## src/rtl/dyn_seg_scan_if.sv

```systemverilog
// dyn_seg_scan_if: data/strobe inputs and scan outputs of the 7-segment scan driver.
// The master modport drives the data side, and the slave modport is the scan driver itself.
interface dyn_seg_scan_if #(
    parameter int DIGITS = 4
);
    logic [4*DIGITS-1:0] data_i;
    logic [DIGITS-1:0]   dp_i;
    logic [DIGITS-1:0]   blank_i;
    logic                load_i;
    logic [DIGITS-1:0]   dig_o;
    logic [7:0]          seg_o;
    logic                frame_end_o;
    modport master (
        output data_i, dp_i, blank_i, load_i,
        input  dig_o, seg_o, frame_end_o
    );
    modport slave (
        input  data_i, dp_i, blank_i, load_i,
        output dig_o, seg_o, frame_end_o
    );
endinterface

```

## src/rtl/dyn_seg_scan.sv

```systemverilog
// dyn_seg_scan: N-digit multiplexed 7-segment scan driver with tear-free loads, guard time and blank mask.
// Define LZ_BLANK_EN to add leading-zero suppression on the displayed data.
module dyn_seg_scan #(
    parameter int DIGITS      = 4,
    parameter int DIV         = 50000,
    parameter int GUARD       = 500,
    parameter bit DIG_ACT_LOW = 1'b1,
    parameter bit SEG_ACT_LOW = 1'b0
) (
    input logic          clk_i,
    input logic          rst_n_i,
    dyn_seg_scan_if.slave bus
);
    localparam int PW = (DIV > 1) ? $clog2(DIV) : 1;
    localparam int IW = $clog2(DIGITS);
    localparam logic [PW-1:0] PCNT_MAX = PW'(DIV - 1);
    localparam logic [IW-1:0] IDX_MAX  = IW'(DIGITS - 1);

    logic [PW-1:0]       pcnt_q, pcnt_d;
    logic [IW-1:0]       idx_q, idx_d;
    logic [4*DIGITS-1:0] pend_data_q, pend_data_d, shd_data_q, shd_data_d;
    logic [DIGITS-1:0]   pend_dp_q, pend_dp_d, shd_dp_q, shd_dp_d;
    logic [DIGITS-1:0]   pend_blank_q, pend_blank_d, shd_blank_q, shd_blank_d;
    logic                pend_valid_q, pend_valid_d;
    logic [DIGITS-1:0]   dig_q, dig_d;
    logic [7:0]          seg_q, seg_d;
    logic                slot_end, frame_end, guard;
    logic [DIGITS-1:0]   dark;
    logic [3:0]          nib;

    function automatic logic [6:0] hex7(input logic [3:0] h);
        case (h)
            4'h0: hex7 = 7'h7E;
            4'h1: hex7 = 7'h30;
            4'h2: hex7 = 7'h6D;
            4'h3: hex7 = 7'h79;
            4'h4: hex7 = 7'h33;
            4'h5: hex7 = 7'h5B;
            4'h6: hex7 = 7'h5F;
            4'h7: hex7 = 7'h70;
            4'h8: hex7 = 7'h7F;
            4'h9: hex7 = 7'h7B;
            4'hA: hex7 = 7'h77;
            4'hB: hex7 = 7'h1F;
            4'hC: hex7 = 7'h4E;
            4'hD: hex7 = 7'h3D;
            4'hE: hex7 = 7'h4F;
            default: hex7 = 7'h47;
        endcase
    endfunction

    assign slot_end  = pcnt_q == PCNT_MAX;
    assign frame_end = slot_end && idx_q == IDX_MAX;

    always_comb begin
        pcnt_d = slot_end ? '0 : pcnt_q + 1'b1;
        idx_d  = slot_end ? ((idx_q == IDX_MAX) ? '0 : idx_q + 1'b1) : idx_q;
    end

    // A LOAD on the frame boundary bypasses pending and discards any older pending data.
    always_comb begin
        pend_data_d  = pend_data_q;
        pend_dp_d    = pend_dp_q;
        pend_blank_d = pend_blank_q;
        pend_valid_d = pend_valid_q;
        shd_data_d   = shd_data_q;
        shd_dp_d     = shd_dp_q;
        shd_blank_d  = shd_blank_q;
        if (bus.load_i && frame_end) begin
            shd_data_d   = bus.data_i;
            shd_dp_d     = bus.dp_i;
            shd_blank_d  = bus.blank_i;
            pend_valid_d = 1'b0;
        end else if (bus.load_i) begin
            pend_data_d  = bus.data_i;
            pend_dp_d    = bus.dp_i;
            pend_blank_d = bus.blank_i;
            pend_valid_d = 1'b1;
        end else if (frame_end && pend_valid_q) begin
            shd_data_d   = pend_data_q;
            shd_dp_d     = pend_dp_q;
            shd_blank_d  = pend_blank_q;
            pend_valid_d = 1'b0;
        end
    end

`ifdef LZ_BLANK_EN
    logic run;
    always_comb begin
        dark = shd_blank_q;
        run  = 1'b1;
        for (int k = DIGITS - 1; k > 0; k--) begin
            if (run && shd_data_q[4*k +: 4] == 4'h0 && !shd_dp_q[k]) dark[k] = 1'b1;
            run = run && (shd_data_q[4*k +: 4] == 4'h0 || shd_blank_q[k]) && !shd_dp_q[k];
        end
    end
`else
    assign dark = shd_blank_q;
`endif

    // Polarity is applied only here so the scan logic stays active-high.
    always_comb begin
        guard = int'(pcnt_q) < GUARD;
        nib   = shd_data_q[{idx_q, 2'b00} +: 4];
        dig_d = (guard ? '0 : DIGITS'(1) << idx_q) ^ {DIGITS{DIG_ACT_LOW}};
        seg_d = ((guard || dark[idx_q]) ? 8'h00 : {hex7(nib), shd_dp_q[idx_q]}) ^ {8{SEG_ACT_LOW}};
    end

    always_ff @(posedge clk_i or negedge rst_n_i) begin
        if (!rst_n_i) begin
            pcnt_q       <= '0;
            idx_q        <= '0;
            pend_data_q  <= '0;
            pend_dp_q    <= '0;
            pend_blank_q <= '0;
            pend_valid_q <= 1'b0;
            shd_data_q   <= '0;
            shd_dp_q     <= '0;
            shd_blank_q  <= '0;
            dig_q        <= {DIGITS{DIG_ACT_LOW}};
            seg_q        <= {8{SEG_ACT_LOW}};
        end else begin
            pcnt_q       <= pcnt_d;
            idx_q        <= idx_d;
            pend_data_q  <= pend_data_d;
            pend_dp_q    <= pend_dp_d;
            pend_blank_q <= pend_blank_d;
            pend_valid_q <= pend_valid_d;
            shd_data_q   <= shd_data_d;
            shd_dp_q     <= shd_dp_d;
            shd_blank_q  <= shd_blank_d;
            dig_q        <= dig_d;
            seg_q        <= seg_d;
        end
    end

    assign bus.dig_o       = dig_q;
    assign bus.seg_o       = seg_q;
    assign bus.frame_end_o = frame_end;
endmodule

```

## src/flat_wrapper.sv

```systemverilog
// flat-port wrapper written by rule: the top's interface ports become plain ports
module dyn_seg_scan_flat 
#(
    parameter int DIGITS      = 4,
    parameter int DIV         = 50000,
    parameter int GUARD       = 500,
    parameter bit DIG_ACT_LOW = 1'b1,
    parameter bit SEG_ACT_LOW = 1'b0
)
  (clk_i, rst_n_i, bus_data_i, bus_dp_i, bus_blank_i, bus_load_i, bus_dig_o, bus_seg_o, bus_frame_end_o);
  dyn_seg_scan_if #(.DIGITS(DIGITS)) bus_i ();
  input logic clk_i;
  input logic rst_n_i;
  input wire logic [$bits(bus_i.data_i)-1:0] bus_data_i;
  input wire logic [$bits(bus_i.dp_i)-1:0] bus_dp_i;
  input wire logic [$bits(bus_i.blank_i)-1:0] bus_blank_i;
  input wire logic [$bits(bus_i.load_i)-1:0] bus_load_i;
  output wire logic [$bits(bus_i.dig_o)-1:0] bus_dig_o;
  output wire logic [$bits(bus_i.seg_o)-1:0] bus_seg_o;
  output wire logic [$bits(bus_i.frame_end_o)-1:0] bus_frame_end_o;
  assign bus_i.data_i = bus_data_i;
  assign bus_i.dp_i = bus_dp_i;
  assign bus_i.blank_i = bus_blank_i;
  assign bus_i.load_i = bus_load_i;
  assign bus_dig_o = bus_i.dig_o;
  assign bus_seg_o = bus_i.seg_o;
  assign bus_frame_end_o = bus_i.frame_end_o;
  dyn_seg_scan #(.DIGITS(DIGITS), .DIV(DIV), .GUARD(GUARD), .DIG_ACT_LOW(DIG_ACT_LOW), .SEG_ACT_LOW(SEG_ACT_LOW)) u_core (.clk_i(clk_i), .rst_n_i(rst_n_i), .bus(bus_i));
endmodule
```

## config.mk

```make
export PLATFORM = ihp-sg13g2
export DESIGN_NAME = dyn_seg_scan_flat
export DESIGN_NICKNAME = d
export VERILOG_FILES = /design/src/rtl/dyn_seg_scan_if.sv /design/src/rtl/dyn_seg_scan.sv /design/src/flat_wrapper.sv
export SDC_FILE = /design/constraint.sdc
export NUM_CORES = 1
export LEC_CHECK = 0
export BUFFER_PORTS_ARGS = -buffer_cell sg13g2_buf_1
export CORE_ASPECT_RATIO = 0.5
export CORE_MARGIN = 24
export CORE_UTILIZATION = 58
export DETAILED_ROUTE_END_ITERATION = 6
export PLACE_DENSITY = 0.81
export SYNTH_ARGS = -nofsm -noshare
export SYNTH_HDL_FRONTEND = slang
export SYNTH_SLANG_ARGS = --single-unit
```

## constraint.sdc

```tcl
create_clock -name clk_i -period 1.7 [get_ports clk_i]
set_input_delay 0.255 -clock clk_i [delete_from_list [all_inputs] [get_ports clk_i]]
set_output_delay 0.255 -clock clk_i [all_outputs]
set_load 0.05 [all_outputs]
```

==> summary.md, run 1 <==
| Metric | Value |
|---|---|
| Crit end category | output port |
| Startpoint Class | register |
| CP peak stage delay | 240 ps |
| Slowest CP cell | dfrbpq_1 |
| Antenna violations before repair | 0 |
| Max_slew headroom | 0.844 |
| Area contributors post-synth | dfrbpq_1 (56%), o21ai_1 (6.7%), mux2_1 (6.3%) |
| Yosys reg bits | 79 |
| Post-synthesis xor/xnor area fraction | 0.0336 |
| Hold/Removal Path Class | in2reg |
| Compound-Gate Fraction of Synth Area | 0.0798 |
| First-pass GRT wire length | about 19000 um |
| RSZ-0062 raised after global routing | no |
| Via-to-Cell Ratio | 6.62 |
| Most numerous cell in the Yosys netlist | dfrbpq_1 |
| Setup CP Type | reg2out |
| DP Wirelength | 8900 um |
| I/O Pins | 40 |
| CTS Buffer Depth | 2 |
| Die area | 25300 um2 |
| Syn Std Cell Area | between 6000 and 7000 um2 |
| Post-synthesis net count | 362 |
| Cell row count | 19 |
| Final #Nets | roughly 440 |
| Leak | 266 nW |
| Hold Buf Count CTS | 0 |
| # diodes | 0 |
| Worst-skew pair later-pin latency | 300 ps |
| Top sig layer | Metal4 |
| Worst path bufs/invs | 1 |
| Root Driver | buf_8 |
| Yosys top cell area share | 0.560 |
| Final wirelength | 11800 um |
| Final Max Slew Viols | 0 |
| Post-route ant nets | 0 |
| Critical path origin | u_core.pcnt_q[0] |
| H-tree depth | 4 |
| Post-synthesis simple-gate area fraction | 0.154 |
| Global route overflow | 0 |
| Layout area overhead | 13.1% |
| CTS buffer count | 17 |
| Outcome | finished with violations |
| Worst Path Arrival | 1330 ps |
| N_taps | 0 |
| Pre-Repair DR Iteration Count | 4 |
| Hold Startpoint | bus_dp_i[3] |
| Final Skew | 8.30 ps |
| Setup-failing EPs final | 0 |
| TritonCTS clock tree | done |
| Max-fanout violation count | 1 |
| Footprint of the multi-input gates | 2550 um2 |
| Distinct cells, synth | 35 |
| Worst-margin pin slew | 392 ps |
| Mean Syn Cell Area | 20.6 um2 |
| Synth Instances | 335 |
| Clk sink count | 79 |
| CP max FO | 5 |
| Number of global-route vias before repair | 2884 |
| Final hold violation count | 0 |
| Filler instances | 446 |
| VDD IR-drop max | 7.57 mV |
| Share of layout cells above drive strength 1 | 0.0730 |
| PwrDens | 603 nW/um2 |
| Starting Density | 0.625 |
| Fin crit share | 0.935 |
| CP delay by family, top | simple AND/OR/NAND/NOR gates |
| Vias | 2720 |
| Die W | 202 um |
| Synth Flop Type | dfrbpq_1 |
| Metal4 WL | ~300 um |
| Synth top cells by count | dfrbpq_1 (79), o21ai_1 (51), nand2_1 (38) |
| Crit path cell chain | nand4_1, nor4_2, nand2_1, nor3_1, buf_2 |
| Sequential area share after synthesis | 0.560 |
| Max Cap Viol | 0 |
| Worst-path clk slew | 30 ps |
| # DRC | 0 |
| Min Tclk post-route | 1590 ps |
| Post-route insts no fill | 411 |
| Metal3 wire length | 5520 um |
| Port-buffer cells | 39 |
| Fmax achieved | approximately 0.63 GHz |
| Yosys top cell by area | dfrbpq_1 |
| Core area | 11100 um2 |
| GRT Util Overall | 0.0653 |
| Pin count of the biggest net entering global routing | 17 |
| Die Ht | 125 um |
| CP required | 1440 ps |
| Failing checks | fanout limit |
| GPL Wtd Cong | 0.506 |
| DR iter-0 viols | around 250 |
| Setup_tns | 0 ps |
| Post-synthesis mux area share | 0.102 |
| Worst r2r src | u_core.pcnt_q[0] |
| Synth warn | 1 |
| FF+latch area | approximately 3900 um2 |
| Metal2 Wirelength | 5970 um |
| Routed WL per cell | 28.7 um |
| Dpl cells | 393 |
| Largest family of logic cells by synthesized area | simple AND/OR/NAND/NOR gates |
-- flip-flops by register name (all words and copies together) (netlist names) --
signal and flops:
u_core.pcnt_q 16, u_core.pend_data_q 16, u_core.shd_data_q 16, u_core.bus.seg_o 8
u_core.bus.dig_o 4, u_core.dark 4, u_core.pend_blank_q 4, u_core.pend_dp_q 4
u_core.shd_dp_q 4, u_core.idx_q 2, u_core.pend_valid_q 1
-- layout make-up --
type,instances,area share
Clock buffer,17,0.0958
Clock inverter,1,0.000696
Inverter,11,0.00789
Multi-Input combinational cell,225,0.326
Sequential cell,79,0.495
Timing Repair Buffer,78,0.0747
-- layer usage --
layer | vias up | global-route usage
Metal4 | 0 | 0
Metal1 | 1377 | -
Metal5 | - | 0
Metal2 | 1282 | 0.158
Metal3 | 61 | 0.109
-- cells in the final DEF, fill, tap and decap left out --
master    count
dfrbpq_1     79
buf_1        71
o21ai_1      51
nand2_1      38
nand2b_1     28
mux2_1       24
buf_16       16
nor2_1       15
inv_1        11
xnor2_1      11
nor3_1        9
nand3_1       7
mux4_1        7
buf_2         6
nand4_1       5
xor2_1        5
nor2b_1       4
a221oi_1      4
or4_1         2
nor4_2        2
and2_1        2
a21oi_1       2
nor4_1        1
or3_1         1
inv_2         1
a21o_1        1
and4_2        1
nand3b_1      1
or2_1         1
nor2_2        1
and4_1        1
nand2_2       1
buf_8         1
buf_4         1
-- power by group --
part | switching (mW) | internal (mW) | total [mW]
logic | 0.0732 | 0.0710 | 0.144
clock network | 0.590 | 1.41 | 2.00
registers | 0.0214 | 2.55 | 2.57
total | 0.685 | 4.03 | 4.72
-- logic make-up (layout without fill, tap and decap cells) --
logic type,after synthesis,after routing
AOI/OAI and AO/OA,58,58
buffers and inverters,31,107
and+or+nand+nor,120,120
xor gates and xnor gates,16,16
DFF,79,79
muxes,31,31
-- path summary, 6_finish.rpt --
kind,cells past startpoint,endpoint,slack (ps)
max,5,bus_frame_end_o,110
min in group asynchronous,1,u_core.pend_data_q[0],290
min,2,u_core.pend_dp_q[3],160
min reg2reg,2,u_core.shd_dp_q[0],290
max in group asynchronous,3,u_core.pend_data_q[4],890
max reg2reg,6,u_core.pend_data_q[11],150
-- repair_timing --
item	4_1_cts	5_1_grt
endpoints found under the setup margin	0	1
resized for setup	0	1
setup buffers	0	0
-- through the flow --
| stage | area (um2) | util | hold slack, ps | power (mW) | setup slack [ps] |
|---|---|---|---|---|---|
| floorplan | 6910 | - | 262 | 2.67 | 283 |
| global placement | 7060 | 0.638 | 273 | 2.73 | 290 |
| detailed placement | 7060 | 0.638 | 278 | 2.74 | 182 |
| CTS | 7820 | 0.707 | 154 | 4.73 | 41.5 |
| global route | 7820 | 0.707 | 157 | 4.83 | 2.09 |
| finish | 7820 | 0.707 | 164 | 4.72 | 111 |
Note: power is estimated with default switching activity, not from simulation.
==> run 2, diff against run 1 <==
--- a/config.mk
+++ b/config.mk
@@ -7,10 +7,9 @@
 export LEC_CHECK = 0
 export BUFFER_PORTS_ARGS = -buffer_cell sg13g2_buf_1
 export CORE_ASPECT_RATIO = 0.5
-export CORE_MARGIN = 24
-export CORE_UTILIZATION = 58
+export CORE_UTILIZATION = 53
 export DETAILED_ROUTE_END_ITERATION = 6
-export PLACE_DENSITY = 0.81
+export PLACE_DENSITY = 0.78
 export SYNTH_ARGS = -nofsm -noshare
 export SYNTH_HDL_FRONTEND = slang
 export SYNTH_SLANG_ARGS = --single-unit
==> constraint.sdc (replaced) <==
create_clock -name clk_i -period 1.39 [get_ports clk_i]
set_input_delay 0.2085 -clock clk_i [delete_from_list [all_inputs] [get_ports clk_i]]
set_output_delay 0.2085 -clock clk_i [all_outputs]
set_load 0.05 [all_outputs]
==> run 2 against run 1 <==
The flow finishes with violations (fanout limit, setup timing). Critical path depth rose by 1. Sequential cell count did not move. Combinational power rose by 28%. Clock skew rose by 2.7 ps. Setup slack got worse by 170 ps. Non-clock buffer count rose by 29.
==> summary.md, run 2 (synthesized netlist as in run 1, its figures left out) <==
| Metric | Value |
|---|---|
| Outcome | finished with violations |
| Failing checks | fanout limit, setup timing |
| Hold/Removal Path Class | in2reg |
| Fin crit share | 1.04 |
| CTS Buffer Depth | 2 |
| Antenna violations before repair | 0 |
| Pre-Repair DR Iteration Count | 4 |
| Number of global-route vias before repair | 2961 |
| Tot Pwr | between 5 and 6 mW |
| Setup WS post-layout | -59.3 ps |
| DP Wirelength | 8500 um |
| Root Driver | buf_8 |
| Die Ht | 116 um |
| Pin count of the biggest net entering global routing | 17 |
| GPL Wtd Cong | around 0.50 |
| Setup CP Type | reg2out |
| Max_slew headroom | 0.877 |
| FF+latch area | 3870 um2 |
| First-pass GRT wire length | around 19000 um |
| Vias | 2819 |
| Max-fanout violation count | 1 |
| N_taps | 0 |
| Die area | 22700 um2 |
| Max Cap Viol | 0 |
| Metal4 WL | 250 um |
| Hold_ws | approximately 110 ps |
| Routed WL per cell | between 20 and 30 um |
| Final #Nets | 468 |
| Worst-skew pair later-pin latency | approximately 300 ps |
| Worst Path Arrival | approximately 1200 ps |
| Die W | 197 um |
| Clk sink count | 79 |
| Footprint of the multi-input gates | 2590 um2 |
| Startpoint Class | register |
| Layout area overhead | 19.6% |
| PwrDens | 697 nW/um2 |
| # diodes | 0 |
| I/O Pins | 40 |
| Via-to-Cell Ratio | 6.41 |
| Setup-failing EPs final | 1 |
| CTS buffer count | 17 |
| Global route overflow | 0 |
| GRT Util Overall | 0.0698 |
| CP required | approximately 1200 ps |
| Most frequent cells in the layout | buf_1 (85), dfrbpq_1 (77), o21ai_1 (51), nand2_1 (33), nand2b_1 (28) |
| Final Max Slew Viols | 0 |
| Port-buffer cells | 39 |
| Final hold violation count | 0 |
| Core area | 12200 um2 |
| Starting Density | 0.569 |
| Min Tclk post-route | 1450 ps |
| Share of layout cells above drive strength 1 | 0.125 |
| Crit end category | output port |
| Final wirelength | 11400 um |
| Leak | ~310 nW |
| Cell row count | 20 |
| Post-route ant nets | 0 |
| Final Skew | 11.0 ps |
| VDD IR-drop max | 10.7 mV |
| # DRC | 0 |
| Fmax achieved | between 0.6 and 0.7 GHz |
| Hold Buf Count CTS | 0 |
| CP max FO | 2 |
| Metal3 wire length | 5200 um |
| Metal2 Wirelength | 5970 um |
| Filler instances | 514 |
| RSZ-0062 raised after global routing | yes |
| DR iter-0 viols | 156 |
| Worst-margin pin slew | 308 ps |
| H-tree depth | 4 |
| TritonCTS clock tree | done |
| Leading cell type in the layout, fill and taps excluded | buf_1 |
| Worst-path clk slew | 30 ps |
| Biggest regs | u_core.pcnt_q: 16 flops, u_core.pend_data_q: 16 flops, u_core.shd_data_q: 16 flops |
==> run 2: changes by cell type in the layout (fill, tap and decap cells not counted), sizes merged <==
| cell | change |
|---|---|
| buf | +29 |
==> run 2: critical path: stages, from the launching register on <==
cell and delay [ps]:
dfrbpq_1 190, nand4_1 170, nor4_2 150, buf_2 130, nand2_2 50, nor3_2 130
buf_8 130
==> run 2: worst paths after layout <==
check	from	end	slack, ps	cells after the start
max	u_core.pcnt_q[2]	bus_frame_end_o	-60	6
min	bus_data_i[4]	u_core.pend_data_q[4]	110	2
max reg2reg	u_core.pcnt_q[11]	u_core.shd_dp_q[1]	50	6
min reg2reg	u_core.shd_dp_q[3]	u_core.shd_dp_q[3]	280	2
max in group asynchronous	rst_n_i	u_core.pend_data_q[6]	800	3
min in group asynchronous	rst_n_i	u_core.shd_data_q[15]	250	2
==> run 2: cell type report <==
class / count / area share
Clock buffer: 17 / 0.0907
Clock inverter: 1 / 0.000659
Multi-Input combinational cell: 225 / 0.313
Sequential cell: 79 / 0.469
Inverter: 11 / 0.00746
Timing Repair Buffer: 107 / 0.119
==> run 2: repair_timing <==
item	in CTS	in global routing
endpoints found under the setup margin	1	51
setup buffers	6	6
pin swaps	3	12
gates cloned	0	0
resized for setup	7	26
==> run 2: report_power, final <==
part | total (mW) | internal [mW] | switching, mW
registers | 3.15 | 3.12 | 0.0258
clock network | 2.43 | 1.72 | 0.704
logic | 0.184 | 0.0952 | 0.0885
==> run 2: through the flow <==
stage	area [um2]	TNS, ps	worst slack (ps)	util	cells
floorplan	6920	0	210	-	335
global placement	7260	0	123	0.597	411
detailed placement	7260	0	51.3	0.597	411
CTS	8080	-85.4	-81.5	0.665	435
global route	8260	-1320	-157	0.680	440
finish	8260	-59.3	-59.3	0.680	440
==> run 2: per-layer routing <==
| layer | GRT usage | share of wire | vias to the layer above |
|---|---|---|---|
| Metal4 | 0 | 0.022 | 0 |
| Metal3 | 0.117 | 0.46 | 63 |
| Metal1 | - | - | 1442 |
| Metal2 | 0.168 | 0.52 | 1314 |
| Metal5 | 0 | 0 | - |
==> run 3, diff against run 2 <==
--- a/config.mk
+++ b/config.mk
@@ -5,11 +5,11 @@
 export SDC_FILE = /design/constraint.sdc
 export NUM_CORES = 1
 export LEC_CHECK = 0
-export BUFFER_PORTS_ARGS = -buffer_cell sg13g2_buf_1
 export CORE_ASPECT_RATIO = 0.5
-export CORE_UTILIZATION = 53
+export CORE_UTILIZATION = 35
 export DETAILED_ROUTE_END_ITERATION = 6
-export PLACE_DENSITY = 0.78
+export DONT_BUFFER_PORTS = 1
+export PLACE_DENSITY = 0.55
 export SYNTH_ARGS = -nofsm -noshare
 export SYNTH_HDL_FRONTEND = slang
 export SYNTH_SLANG_ARGS = --single-unit
==> run 3 against run 2 <==
The flow finishes with violations (fanout limit). Via count down 11%. Worst hold slack worse by 89 ps. Non-clock buffer count down 61. Total power down 1.1%. First-iteration DRC count down 5.1%. Critical path type unchanged.
==> summary.md, run 3 (synthesized netlist as in run 1, its figures left out) <==
| Metric | Value |
|---|---|
| CP required | 1180 ps |
| Worst r2r src | u_core.pcnt_q[11] |
| CTS buffer count | 17 |
| Leading cell type in the layout, fill and taps excluded | dfrbpq_1 |
| Max-fanout violation count | 1 |
| Setup WS post-layout | 37.6 ps |
| VDD IR-drop max | 15.3 mV |
| Max Cap Viol | 0 |
| Routed WL per cell | 29.8 um |
| N_taps | 0 |
| Place WS | 50.2 ps |
| DP Wirelength | 8190 um |
| Startpoint Class | register |
| CP endpoint | bus_frame_end_o |
| I/O Pins | 40 |
| Fin crit share | 0.973 |
| Share of layout cells above drive strength 1 | 0.129 |
| Outcome | finished with violations |
| DR iter-0 viols | between 100 and 150 |
| Final hold violation count | 0 |
| Fmax achieved | 0.739 GHz |
| Number of global-route vias before repair | 2713 |
| Metal2 Wirelength | 5870 um |
| Most frequent cells in the layout | dfrbpq_1 (75), o21ai_1 (51), nand2_1 (38), nand2b_1 (28), buf_1 (25) |
| Hold/Removal Path Class | in2async |
| First-pass GRT wire length | 18000 um |
| Cell row count | 25 |
| Dpl cells | 350 |
| FF-to-FF End | u_core.bus.seg_o[1] |
| RSZ-0062 raised after global routing | yes |
| Post-route ant nets | 0 |
| Biggest regs | u_core.pcnt_q: 16 flops, u_core.pend_data_q: 16 flops, u_core.shd_data_q: 16 flops |
| Final #Nets | 407 |
| PwrDens | 731 nW/um2 |
| Worst Path Arrival | 1140 ps |
| GPL Wtd Cong | approximately 0.47 |
| Hold Buf Count CTS | 0 |
| Die Ht | roughly 130 um |
| Reg2Reg Depth | 6 |
| CTS Buffer Depth | 2 |
| Worst-margin pin slew | roughly 320 ps |
| # DRC | 0 |
| Metal4 WL | 232 um |
| Antenna violations before repair | 0 |
| Min Tclk post-route | between 1000 and 1500 ps |
| Die area | 31400 um2 |
| Core area | 18700 um2 |
| Layout area overhead | 12.7% |
| Max_slew headroom | 0.871 |
| Setup-failing EPs final | 0 |
| Pin count of the biggest net entering global routing | 80 |
| Global route overflow | 0 |
| CP max FO | 3 |
| Final wirelength | 11300 um |
| Via-to-Cell Ratio | 6.66 |
| Worst-path clk slew | 30 ps |
| Final Max Slew Viols | 0 |
| GRT Util Overall | 0.0509 |
| Pre-Repair DR Iteration Count | 4 |
| Vias | approximately 2500 |
| Final Skew | 3.49 ps |
| Setup CP Type | reg2out |
| Die W | 234 um |
| Root Driver | buf_8 |
| Post-route insts no fill | between 300 and 400 |
| Starting Density | 0.369 |
| Clk sink count | 79 |
| Port-buffer cells | 0 |
| H-tree depth | 4 |
| Filler instances | 1086 |
| Leak | 742 nW |
| Crit end category | output port |
| Failing checks | fanout limit |
| # diodes | 0 |
| Register-to-register setup slack | around 90 ps |
| TritonCTS clock tree | done |
| Critical path origin | u_core.pcnt_q[3] |
| Metal3 wire length | 5190 um |
| Worst-skew pair later-pin latency | between 200 and 300 ps |
-- run 3: changes by cell type in the layout (fill, tap and decap cells not counted), moves of 2 or more --
| cell | change |
|---|---|
| buf_4 | +2 |
| dfrbpq_2 | +2 |
| buf_2 | -2 |
| dfrbpq_1 | -2 |
| nand2_1 | +5 |
| nand2_2 | -5 |
| buf_1 | -60 |
-- run 3: power by group --
group          switching (mW)  internal, mW
clock network           0.710          1.72
registers              0.0238          3.12
logic                  0.0388        0.0764
total                   0.772          4.92
-- run 3: how the worst min path moves through the flow --
| stage | cells past startpoint | slack [ps] | to |
|---|---|---|---|
| floorplan | 2 | 260 | u_core.dark[1] |
| global placement | 2 | 280 | u_core.shd_dp_q[0] |
| detailed placement | 2 | 280 | u_core.shd_data_q[0] |
| CTS | 1 | 30 | u_core.pend_data_q[7] |
| global route | 1 | 20 | u_core.pend_data_q[13] |
| finish | 0 | 20 | u_core.pend_dp_q[2] |
-- run 3: area by class of cell --
class / count / area [um2] / share of cell area
Multi-Input combinational cell: 225 / 2560 / 0.328
Timing Repair Buffer: 46 / 539 / 0.0692
Sequential cell: 79 / 3880 / 0.498
Clock buffer: 17 / 749 / 0.0962
Inverter: 11 / 61.7 / 0.00792
Clock inverter: 1 / 5.44 / 0.000699
-- run 3: worst max-delay path, cell delays in order, from the launching register on --
cell and delay, ps:
dfrbpq_2 190, nand4_1 160, nor4_2 150, nand2_1 100, nor3_2 130, buf_8 120
-- run 3: layer usage --
layer / global-route usage / vias up / share of wire
Metal3: 0.0848 / 41 / 0.46
Metal2: 0.123 / 1169 / 0.52
Metal1: - / 1311 / -
Metal5: 0 / - / 0.00035
Metal4: 0 / 2 / 0.021
-- run 3: through the flow --
stage | util | hold WS [ps] | power (mW) | cell area, um2 | setup TNS, ps
6_report | 0.416 | 23.0 | 5.69 | 7790 | 0
5_1_grt | 0.416 | 16.4 | 5.85 | 7790 | -189
3_3_place_gp | 0.366 | 276 | 3.28 | 6860 | 0
2_1_floorplan | - | 262 | 3.27 | 6920 | 0
3_5_place_dp | 0.366 | 278 | 3.29 | 6860 | 0
4_1_cts | 0.407 | 25.4 | 5.74 | 7630 | 0
-- run 3: timing repair --
item	CTS	global route
pin swaps	1	12
endpoints found under the setup margin	1	40
resized for setup	2	17
setup buffers	1	10
